## src/rtl/id_ex_stage.sv

```systemverilog
// MIPS decode stage and ID/EX pipeline register: splits the IF/ID word, bypasses
// a same-cycle WB write, detects load-use hazards and inserts bubbles on stall/flush.
module id_ex_stage #(
    parameter int CNT_W = 16
) (
    input  logic             clock_in,
    input  logic             reset,
    input  logic             id_valid,
    input  logic [31:0]      id_instr,
    input  logic [31:0]      id_pc4,
    output logic [4:0]       readReg1,
    output logic [4:0]       readReg2,
    input  logic [31:0]      readData1,
    input  logic [31:0]      readData2,
    input  logic             wb_regWrite,
    input  logic [4:0]       wb_writeReg,
    input  logic [31:0]      wb_writeData,
    input  logic             ex_flush,
    output logic             stall,
    output logic             ex_valid,
    output logic [31:0]      ex_pc4,
    output logic [31:0]      ex_opA,
    output logic [31:0]      ex_opB,
    output logic [31:0]      ex_imm,
    output logic [4:0]       ex_rs,
    output logic [4:0]       ex_rt,
    output logic [4:0]       ex_wreg,
    output logic [5:0]       ex_opcode,
    output logic [5:0]       ex_funct,
    output logic [4:0]       ex_shamt,
    output logic             ex_regWrite,
    output logic             ex_memRead,
    output logic             ex_memWrite,
    output logic [CNT_W-1:0] stall_count
);

    typedef struct packed {
        logic        valid;
        logic [31:0] pc4;
        logic [31:0] opA;
        logic [31:0] opB;
        logic [31:0] imm;
        logic [4:0]  rs;
        logic [4:0]  rt;
        logic [4:0]  wreg;
        logic [5:0]  opcode;
        logic [5:0]  funct;
        logic [4:0]  shamt;
        logic        regWrite;
        logic        memRead;
        logic        memWrite;
    } idex_t;

    idex_t            ex_q, ex_d, dec;
    logic [CNT_W-1:0] cnt_q, cnt_d;

    logic [5:0]  opcode;
    logic [4:0]  rs, rt, rd;
    logic [15:0] imm16;
    logic        uses_rt;

    assign opcode   = id_instr[31:26];
    assign rs       = id_instr[25:21];
    assign rt       = id_instr[20:16];
    assign rd       = id_instr[15:11];
    assign imm16    = id_instr[15:0];
    assign readReg1 = rs;
    assign readReg2 = rt;

    assign uses_rt = (opcode == 6'h00) || (opcode == 6'h2B) ||
                     (opcode == 6'h04) || (opcode == 6'h05);

    // Register file writes on the edge, so a same-cycle WB write must be forwarded here.
    function automatic logic [31:0] operand(input logic [4:0] r, input logic [31:0] rdata,
                                            input logic wen, input logic [4:0] wreg,
                                            input logic [31:0] wdata);
        if (r == 5'd0)               return 32'd0;
        else if (wen && wreg == r)   return wdata;
        else                         return rdata;
    endfunction

    always_comb begin
        dec        = '0;
        dec.valid  = id_valid;
        dec.pc4    = id_pc4;
        dec.opA    = operand(rs, readData1, wb_regWrite, wb_writeReg, wb_writeData);
        dec.opB    = operand(rt, readData2, wb_regWrite, wb_writeReg, wb_writeData);
        dec.rs     = rs;
        dec.rt     = rt;
        dec.opcode = opcode;
        dec.funct  = id_instr[5:0];
        dec.shamt  = id_instr[10:6];

        case (opcode)
            6'h0C, 6'h0D: dec.imm = {16'h0000, imm16};
            6'h0F:        dec.imm = {imm16, 16'h0000};
            default:      dec.imm = {{16{imm16[15]}}, imm16};
        endcase

        case (opcode)
            6'h00:   dec.wreg = rd;
            6'h03:   dec.wreg = 5'd31;
            default: dec.wreg = rt;
        endcase

        case (opcode)
            6'h00, 6'h03, 6'h08, 6'h0A, 6'h0C, 6'h0D, 6'h0F, 6'h23: dec.regWrite = id_valid;
            default:                                                dec.regWrite = 1'b0;
        endcase
        dec.memRead  = id_valid && (opcode == 6'h23);
        dec.memWrite = id_valid && (opcode == 6'h2B);
    end

    assign stall = id_valid && ex_q.valid && ex_q.memRead && (ex_q.wreg != 5'd0) &&
                   ((ex_q.wreg == rs) || (uses_rt && ex_q.wreg == rt)) && !ex_flush;

    // A bubble only needs its valid/control bits cleared; data fields are don't-care.
    always_comb begin
        ex_d  = dec;
        cnt_d = cnt_q;
        if (ex_flush || stall) begin
            ex_d.valid    = 1'b0;
            ex_d.regWrite = 1'b0;
            ex_d.memRead  = 1'b0;
            ex_d.memWrite = 1'b0;
        end
        if (stall && !(&cnt_q)) cnt_d = cnt_q + CNT_W'(1);
    end

    always_ff @(posedge clock_in or negedge reset) begin
        if (!reset) begin
            ex_q  <= '0;
            cnt_q <= '0;
        end else begin
            ex_q  <= ex_d;
            cnt_q <= cnt_d;
        end
    end

    assign ex_valid    = ex_q.valid;
    assign ex_pc4      = ex_q.pc4;
    assign ex_opA      = ex_q.opA;
    assign ex_opB      = ex_q.opB;
    assign ex_imm      = ex_q.imm;
    assign ex_rs       = ex_q.rs;
    assign ex_rt       = ex_q.rt;
    assign ex_wreg     = ex_q.wreg;
    assign ex_opcode   = ex_q.opcode;
    assign ex_funct    = ex_q.funct;
    assign ex_shamt    = ex_q.shamt;
    assign ex_regWrite = ex_q.regWrite;
    assign ex_memRead  = ex_q.memRead;
    assign ex_memWrite = ex_q.memWrite;
    assign stall_count = cnt_q;

endmodule

```

## config.mk

```make
export PLATFORM = asap7
export DESIGN_NAME = id_ex_stage
export DESIGN_NICKNAME = d
export VERILOG_FILES = /design/src/rtl/id_ex_stage.sv
export SDC_FILE = /design/constraint.sdc
export NUM_CORES = 1
export LEC_CHECK = 0
export ABC_CLOCK_PERIOD_IN_PS = 320
export BUFFER_PORTS_ARGS = -buffer_cell BUFx3_ASAP7_75t_R
export CAP_MARGIN = 40
export CORE_AREA = 2 2 23.4 23.6
export CORNER = TC
export CTS_CLUSTER_DIAMETER = 8
export DETAILED_ROUTE_END_ITERATION = 16
export DIE_AREA = 0 0 25.4 25.6
export PLACE_DENSITY_LB_ADDON = 0.2
export SLEW_MARGIN = 10
export SYNTH_ARGS = -nofsm -noshare
export SYNTH_HDL_FRONTEND = slang
export SYNTH_SLANG_ARGS = --single-unit
```

## constraint.sdc

```tcl
# times in ps, capacitances in fF
create_clock -name clock_in -period 320 [get_ports clock_in]
set_clock_uncertainty 20 [all_clocks]
set_input_delay 48 -clock clock_in [delete_from_list [all_inputs] [get_ports clock_in]]
set_output_delay 48 -clock clock_in [all_outputs]
set_load 1 [all_outputs]
```

* Yosys cells after proc, flatten, opt, wreduce, memory -nomap -nowiden
Index checks and enable logic that the tools add are counted.
Word-level totals: register bits 180, bits of input ports 170, output and inout port bits 191, logic and storage cells 64
Operators by class: add/subtract/negate cells 1, equal/unequal tests 14, mux-type cells 9, reduce and logical (&&, ||, !) cells 25
Operators with widths (count):
- two-way mux 32 bit | 4
- one-hot mux 32 bit (2 select lines) | 1
- equality test 6 x 4 -> 1 bit, second input constant | 5
- equality test 5 bit | 4
- adder 16 x 1 -> 16 bit, second input constant | 1
- AND reduction 16 bit | 1
- equality test 6 x 3 -> 1 bit, second input constant | 2
- equality test 6 bit, second input constant | 2
- logical AND 1 bit | 11
- logical NOT 5 bit | 2
- one-hot mux 5 bit (2 select lines) | 1
- OR reduction 8 bit | 1
- equality test 6 x 2 -> 1 bit, second input constant | 1
- logical NOT 6 bit | 1
- logical OR 1 bit | 5
- nonzero test 5 bit | 1
- two-way mux 3 bit | 1
- logical NOT 1 bit | 2
- two-way mux 1 bit | 2
- OR reduction 2 bit | 1

* Logic depth before layout (Yosys ltp)
Gate-level depths: netlist of run 1.
depth after elaboration 10, mapped depth 7

* Least setup slack after synthesis of run 1
OpenSTA, ideal clock, no wires.
path type reg2reg, start register cnt_q[0] (netlist: stall_count[0]), end register cnt_q[9] (netlist: stall_count[9]), arrival time 302.0 ps, slack -30.6 ps, cell stages (with the launch flop) 8, cell sequence DFFASRHQNx1 OR5x1 OR4x1 OR3x1 OA211x2 BUFx6f AND2x2 XNOR2x1
On the way: cells in the longest elaborated chain, start to end 3
Ends and longest elaborated chain:
- from (decl) | line 55 | logic [CNT_W-1:0] cnt_q, cnt_d;
- from (signal assigned) | line 136 | cnt_q <= cnt_d;
- branches (longest 3 deep; another with adder 16 x 1 -> 16 bit)
Parallel ways; which one is timed is not known. A chain may end at the register's enable or synchronous reset.

* Worst setup path in the final report of run 1
start register ex_q, in the netlist ex_wreg[4], end output port stall
On the way: cells in the longest elaborated chain, start to end 5
Ends and longest elaborated chain:
- from (decl) | line 54 | idex_t ex_q, ex_d, dec;
- from (signal assigned) | line 132 | ex_q <= '0;
- from (signal assigned) | line 135 | ex_q <= ex_d;
- equality test 5 bit | line 115 | ((ex_q.wreg == rs) || (uses_rt && ex_q.wreg == rt)) && !ex_flush;
- logical AND 1 bit | line 115
- logical OR 1 bit | line 115
- logical AND 1 bit * | line 114 | assign stall = id_valid && ex_q.valid && ex_q.memRead && (ex_q.wreg != 5'd0) &&
- logical AND 1 bit * | line 115
- to (decl) | line 19 | output logic stall,
Every way passes the cells marked *; elsewhere a longest branch is shown, timed or not.

==> reports/qor.csv, run 1 <==
metric;value;unit
final_common_cell;BUFx2;
nets;1931;
drc_errors;0;
layout.cells.non_filler;1932;
timing.final.crit_share;114.8;%
cp.arrival;299;ps
critPathTopFamily;flip-flops;
cp_cell_sequence;XOR2x2, AND4x1, OA211x2, OA21x2, BUFx3;
clk_latency;83;ps
worstSetupPathType;register to output port;
grt_overflow_total;0;
placementRows;79;
hold_path_class;primary input to async pin;
seqCellArea;68.23;um^2
ios;361;
yosysSeqAreaShare;60.43;%
setup_viol;16;
grt_start_max_net_pins;46;
cts_tree;built;
final.fill_count;2316;
multi_input_area;34.00;um^2
maxSlewViolCount;0;
globalRouteTotalUtil;7.502;%
root_buffer;BUFx8;
min_period;367.4;ps
via_per_inst;5.442;
synth_area_per_cell;0.1518;um^2
dp_slack;-19.35;ps
max-cap-violations;0;
max_freq;2.722;GHz
synthFlopType;DFFASRHQNx1;
status;complete, but fails checks;
async_reset_ff_share;100.0;%
drtAntennaViolNets;0;
synth_area;112.9;um^2
violations;setup timing;
routed_wirelength;4162;um
vias;10510;
cts_buffer_depth;2;
required;252;ps
final_core_util;43.90;%
portBuffers;360;
postSynthCellCount;744;
die_y;25.60;um
slowest_stage;DFFASRHQNx1;
ys_warn_count;1;
insertedDiodeCount;0;
power_leakage;163.5;nW
slowest_delay;73;ps
slew-limit-headroom;34.62;%
ys_seq_elements;180;
start_util;24.82;%
drt_iter0_markers;176;
layout_common_cells;BUFx2 (445), BUFx3 (398), INVx1 (192);
hpwl;2988;um
fin_hold_ws;3.107;ps
drtPass1Iterations;4;
htreeDepth;4;
core_area;455.0;um^2
die-area;650.2;um^2
grt_pass1_wl;5881;um
worst-path-buf-inv;1;
syn2layout_area_growth;76.90;%
worst_slack;-47.41;ps
die_w;25.40;um
place.gp.congestion;0.5571;
synth.distinct_cells;27;
crit_path_start_kind;register;
rsz0062_at_grt;yes;
vdd_drop_max;4.909;mV
cts.sinks;180;
clkSlewWorstSetupHoldPaths;14;ps
postLayoutCellArea;199.7;um^2
drive_above_1_share;62.23;%
tightest_slew;209.2;ps
cts_buffers;17;
wl_per_cell;2.154;um
crit_path_end_kind;output port;
grt_pass1_vias;9665;
p_per_area;8378;nW/um^2
place_inst;1446;
cp_max_fo;4;
hold_viol;0;
placed_area;158.2;um^2
## metal layers
layer  part of all wire [%]  vias up  routed length [um]  global-route usage, %
M1                        -     4036                   -                      -
M6                        0        0                   0                      0
M4                       14      193                 587                  5.279
M5                      6.4        0                 265                  3.455
M7                        0        -                   0                      0
M3                       43      678                1809                  13.27
M2                       36     5607                1500                  15.34
## cells in the mapped netlist (all sizes together) (6+ instances only)
| cell type | count | area (um^2) |
|---|---|---|
| NOR2 | 9 | 0.7873 |
| OR3 | 6 | 0.5249 |
| BUF | 34 | 2.552 |
| AND2 | 158 | 13.88 |
| XOR2 | 16 | 2.566 |
| OA21 | 33 | 3.368 |
| AO21 | 49 | 4.287 |
| AND3 | 10 | 0.8748 |
| INV | 192 | 8.398 |
| XNOR2 | 15 | 2.522 |
| DFFASRHQN | 180 | 68.23 |
## per-stage QoR
stage	setup TNS (ps)	power [mW]
2_1_floorplan	-255.6	0.6877
3_3_place_gp	-39.88	0.8352
3_5_place_dp	-102.7	0.8365
4_1_cts	-261.2	1.655
5_1_grt	-376.6	1.730
6_report	-226.5	1.673
## flip-flops by register name, summed over array words and instances (netlist names), 6 cells and up
register     flops
ex_imm          32
ex_opA          32
ex_opB          32
ex_pc4          32
stall_count     16
ex_funct         6
ex_opcode        6
## power by group
group | switching, mW | leakage (nW) | internal, mW
logic | 0.136 | 120 | 0.213
registers | 0.0120 | 32.4 | 0.562
clock network | 0.303 | 11.4 | 0.446
## path summary, 6_finish.rpt
check / slack [ps] / cells past startpoint / from / endpoint
setup / recovery: -47 / 5 / ex_wreg[4] / stall
hold reg to reg: 44 / 1 / stall_count[14] / stall_count[14]
hold / removal: 3 / 4 / reset / ex_rs[4]
setup reg to reg: -17 / 7 / stall_count[0] / stall_count[13]
min in group clock_in: 4 / 4 / wb_writeData[15] / ex_opB[15]
max in group asynchronous: 179 / 4 / reset / ex_wreg[2]
## area by class of cell
class	count	area share (%)
clock buffer	23	3.256
clock inverter	9	0.6862
inverter	192	4.205
multi-input combinational	337	17.02
sequential	180	34.16
tap	158	2.307
tie	180	3.942
timing repair buffer	853	34.42
## cell families (layout without fill, tap and decap cells)
logic type / Yosys count / after routing / share of synthesized area, %
buffers and inverters: 226 / 1077 / 9.698
other: 1 / 180 / 0.03874
flip-flops: 180 / 180 / 60.43
XOR/XNOR: 31 / 31 / 4.507
AND/OR/NAND/NOR: 208 / 208 / 16.76
AO/OA/AOI/OAI: 98 / 98 / 8.561
## tightest hold or removal path: cells and delay by family
kind	cells	cell delay [ps]
buffers and inverters	4	83
## what timing repair did
item / in CTS / in global routing
endpoints found under the hold margin: 209 / 69
endpoints found under the setup margin: 15 / 18
setup buffers: 2 / 7
hold buffers: 298 / 148
pin swaps: 9 / 9
gates resized for setup: 1 / 8
Power figures use the tool's default switching activity.
==> inputs of run 2 (changes only) <==
MAX_ROUTING_LAYER = M5   (was default)
==> run 2 against run 1 <==
The flow still finishes with violations (setup timing). Die area stayed put. Maximum frequency fell by 2.5%. Setup slack worse by 9.4 ps. Via count grew 0.46%. Flip-flop and latch count unchanged. Critical path depth stayed put. Critical endpoint unchanged. Largest cell class unchanged.
==> reports/qor.csv, run 2 (synthesis results as in run 1) <==
metric;value;unit;change
m3_length;1818;um;+0.50%
critPathTopFamily;flip-flops;;
grt_overflow_total;0;;unchanged
die_y;25.60;um;unchanged
root_buffer;BUFx8;;
violations;setup timing;;
drtAntennaViolNets;0;;unchanged
setup_viol;19;;+3
place_inst;1444;;-0.14%
cts_buffers;17;;unchanged
dp_slack;-18.74;ps;+0.6140 ps
cp.arrival;309;ps;+9 ps
portBuffers;360;;unchanged
grt_start_max_net_pins;41;;-11%
die-area;650.2;um^2;unchanged
hold_viol;0;;unchanged
globalRouteTotalUtil;9.765;%;+2.3 points
maxUsedRoutingLayer;M5;;
crit_path_end_kind;output port;;
via_per_inst;5.394;;-0.88%
slowest_stage;DFFASRHQNx1;;
r2r_start;stall_count[4];;
hold_path_class;primary input to async pin;;
htreeDepth;4;;unchanged
slowest_delay;73;ps;about the same
min_period;376.8;ps;+9.395 ps
die_w;25.40;um;unchanged
layout.cells.non_filler;1958;;+1.3%
place.gp.congestion;0.6061;;+8.8%
tightest_slew;173.6;ps;-35.61 ps
clk_latency;88;ps;+5 ps
ios;361;;unchanged
syn2layout_area_growth;78.71;%;
placementRows;79;;unchanged
p_per_area;8132;nW/um^2;-2.9%
rsz0062_at_grt;yes;;
drive_above_1_share;62.78;%;+0.55 points
cts_tree;built;;
status;complete, but fails checks;;
clkSlewWorstSetupHoldPaths;16;ps;+2 ps
final_core_util;44.35;%;+0.45 points
wl_m2;1516;um;+1.1%
worst-path-buf-inv;1;;unchanged
cp_max_fo;4;;unchanged
layout_common_cells;BUFx2 (475), BUFx3 (394), INVx1 (192);;
drtPass1Iterations;4;;unchanged
worst_slack;-56.81;ps;-9.395 ps
hpwl;2965;um;-0.77%
dr_wl_m4;558;um;-4.9%
grt_pass1_vias;9680;;+0.16%
cts.sinks;180;;unchanged
max-cap-violations;0;;unchanged
insertedDiodeCount;0;;unchanged
crit_path_start_kind;register;;
required;252;ps;about the same
max_freq;2.654;GHz;-2.5%
cts_buffer_depth;2;;unchanged
power;1.641;mW;-1.9%
postLayoutCellArea;201.8;um^2;+1.0%
core_area;455.0;um^2;unchanged
maxSlewViolCount;0;;unchanged
start_util;24.82;%;unchanged
placed_area;158.1;um^2;about the same
drt_iter0_markers;148;;-16%
wl_per_cell;2.122;um;-1.5%
grt_pass1_wl;5844;um;-0.63%
vdd_drop_max;5.044;mV;+2.7%
worstSetupPathType;register to output port;;
timing.final.crit_share;117.8;%;+2.9 points
final_common_cell;BUFx2;;
drc_errors;0;;unchanged
cp-startpoint;ex_wreg[4];;
slew-limit-headroom;45.75;%;+11 points
cp_cell_sequence;XOR2x2, AND4x1, OA211x2, OA21x2, BUFx3;;
vias;10560;;+0.46%
nets;1957;;+1.3%
power_leakage;163.6;nW;about the same
fin_hold_ws;2.657;ps;-0.4504 ps
tns;-233.9;ps;-7.422 ps
routed_wirelength;4154;um;-0.19%
run 2: cell types whose count changed in the layout (fill, tap and decap cells not counted), sizes merged:
cell	previous run	this run
INV	199	202
BUF	876	896
CKINVDC	2	5
run 2: worst min-delay path, cell delays in order:
cell	delay, ps
BUFx2	13
BUFx2	16
BUFx5	24
BUFx3	39
run 2: power by group:
group / switching, mW / internal, mW
logic: 0.137 / 0.218
registers: 0.0120 / 0.561
clock network: 0.326 / 0.385
run 2: what timing repair did:
action,in CTS,in global routing
hold buffers,299,177
endpoints found under the setup margin,15,19
endpoints found under the hold margin,201,79
resized for setup,1,5
pin swaps,5,5
cloned,0,0
setup buffers,3,4
run 2: per-layer routing:
layer	track usage, %	up-vias
M1	-	4088
M2	15.26	5601
M3	13.54	697
M4	5.072	176
M5	3.357	0
M6	-	0
M7	-	-
run 2: layout make-up:
class / count / area (um^2)
Fill cell: 2269 / 253.2
Tie cell: 180 / 7.873
Inverter: 192 / 8.398
Multi-Input combinational cell: 337 / 33.99
Tap cell: 158 / 4.607
Timing Repair Buffer: 879 / 70.64
Sequential cell: 180 / 68.23
Clock buffer: 17 / 5.307
Clock inverter: 15 / 2.726
run 2: worst paths after layout:
check | to | slack, ps | depth (start not counted)
worst max-delay path | stall | -57 | 5
worst min-delay path | ex_imm[12] | 3 | 4
worst max register to register | stall_count[2] | -24 | 6
worst min register to register | stall_count[14] | 43 | 1
max in group asynchronous | ex_wreg[2] | 198 | 4
min in group clock_in | ex_valid | 5 | 5
==> inputs of run 3 (changes only) <==
BUFFER_PORTS_ARGS = default   (was -buffer_cell BUFx3_ASAP7_75t_R)
DONT_BUFFER_PORTS = 1   (was default)
==> run 3 against run 2 <==
Power decreased by 6.1%. Non-clock buffer count down 343. Largest power group unchanged. Highest routed layer unchanged. Final area is 15% lower. Clock power is 0.7% higher. The run ends with hold timing, setup timing unresolved. Critical endpoint unchanged. Final cell count is 18% lower. Count of clock-buffer cells in the layout rose by 2. Maximum frequency is 2.5% higher.
==> reports/qor.csv, run 3 (synthesis results as in run 1) <==
metric;value;unit;change
status;complete, but fails checks;;
violations;hold timing, setup timing;;
layout_common_cells;BUFx2 (494), INVx1 (192), DFFASRHQNx1 (180), TIEHIx1 (180), AND2x2 (154);;
hold_path_class;primary input to register;;
max_freq;2.721;GHz;+2.5%
core_area;455.0;um^2;unchanged
min_period;367.5;ps;-9.270 ps
max-cap-violations;0;;unchanged
p_per_area;8961;nW/um^2;+10%
htreeDepth;4;;unchanged
cts_buffers;17;;unchanged
nets;1614;;-18%
slowest_stage;DFFASRHQNx1;;
final.fill_count;2180;;-3.9%
crit_path_start_kind;register;;
placementRows;79;;unchanged
rsz0062_at_grt;yes;;
die_w;25.40;um;unchanged
vias;9348;;-11%
clkSlewWorstSetupHoldPaths;16;ps;about the same
drtPass1Iterations;4;;unchanged
setup_viol;16;;-3
cp_cell_sequence;XOR2x2, AND4x1, OA211x2, OA21x2, BUFx6f;;
die-area;650.2;um^2;unchanged
worst-path-buf-inv;1;;unchanged
slew-limit-headroom;40.87;%;-4.9 points
via_per_inst;5.788;;+7.3%
cp.arrival;300;ps;-9 ps
portBuffers;0;;-100%
drive_above_1_share;54.08;%;-8.7 points
fin_hold_ws;-37.27;ps;-39.93 ps
hold_viol;58;;+58
maxSlewViolCount;0;;unchanged
vdd_drop_max;6.190;mV;+23%
hpwl;2737;um;-7.7%
critPathTopFamily;flip-flops;;
final_core_util;37.80;%;-6.6 points
drt_iter0_markers;159;;+7.4%
cts.sinks;180;;unchanged
slowest_delay;74;ps;about the same
worstSetupPathType;register to output port;;
tightest_slew;189.2;ps;+15.61 ps
root_buffer;BUFx8;;
syn2layout_area_growth;52.31;%;
cts_buffer_depth;2;;unchanged
grt_overflow_total;0;;unchanged
routed_wirelength;4062;um;-2.2%
globalRouteTotalUtil;9.195;%;-0.57 points
grt_start_max_net_pins;166;;+300%
power_leakage;128.9;nW;-21%
insertedDiodeCount;0;;unchanged
placed_area;125.4;um^2;-21%
drc_errors;0;;unchanged
die_y;25.60;um;unchanged
ios;361;;unchanged
required;252;ps;about the same
cts_tree;built;;
crit_path_end_kind;output port;;
cp_max_fo;4;;unchanged
place.gp.congestion;0.6081;;+0.33%
drtAntennaViolNets;0;;unchanged
clk_latency;100;ps;+12 ps
timing.final.crit_share;114.9;%;-2.9 points
wl_per_cell;2.515;um;+19%
grt_pass1_vias;7663;;-21%
worst_slack;-47.54;ps;+9.270 ps
start_util;24.82;%;unchanged
final_common_cell;BUFx2;;
postLayoutCellArea;172.0;um^2;-15%
grt_pass1_wl;5334;um;-8.7%
[run 3: routing by layer]
layer,track usage (%),routed length [um],vias to the layer above
M1,-,-,3401
M2,13.78,1426,5054
M3,11.90,1708,704
M4,5.924,605,189
M5,3.786,321,0
M6,-,0,0
M7,-,0,-
[run 3: power by group]
part           leakage [nW]  switching [mW]  internal (mW)
Combinational          85.9           0.111          0.140
Sequential             32.4          0.0126          0.561
Clock                  10.6           0.317          0.400
Total                   129           0.441           1.10
[run 3: timing repair]
| action | 4_1_cts | 5_1_grt |
|---|---|---|
| pin swaps | 6 | 7 |
| hold endpoints to repair | 344 | 120 |
| endpoints found under the setup margin | 15 | 18 |
| setup buffers | 6 | 6 |
| hold buffers | 224 | 271 |
[run 3: final timing paths]
check	startpoint	endpoint	slack, ps	cells past startpoint
setup / recovery	ex_wreg[0]	stall	-48	5
hold / removal	id_pc4[8]	ex_pc4[8]	-37	3
setup reg to reg	stall_count[3]	stall_count[7]	-33	7
hold reg to reg	stall_count[7]	stall_count[7]	53	2
max in group asynchronous	reset	ex_rs[1]	136	7
min in group asynchronous	reset	stall_count[3]	12	6
[run 3: metrics by stage]
step	std cells	setup slack [ps]	TNS, ps	power (mW)
3_3_place_gp	1075	-28.24	-215.8	0.7031
3_5_place_dp	1075	-30.73	-260.9	0.7033
4_1_cts	1337	-58.10	-363.6	1.493
2_1_floorplan	923	-26.21	-255.6	0.6877
5_1_grt	1615	-60.63	-440.6	1.598
6_report	1615	-47.54	-318.3	1.541
[run 3: tightest hold or removal path, cell delays in order]
cell and delay [ps]:
BUFx2 15, BUFx2 17, BUFx2 17
[run 3: layout make-up]
| cell class | count | area, um^2 | area share, % |
|---|---|---|---|
| Clock buffer | 19 | 5.584 | 3.247 |
| Clock inverter | 13 | 2.027 | 1.178 |
| Inverter | 192 | 8.398 | 4.883 |
| Multi-Input combinational cell | 337 | 34.18 | 19.87 |
| Sequential cell | 180 | 68.23 | 39.68 |
| Tap cell | 158 | 4.607 | 2.679 |
| Tie cell | 180 | 7.873 | 4.578 |
| Timing Repair Buffer | 536 | 41.07 | 23.88 |
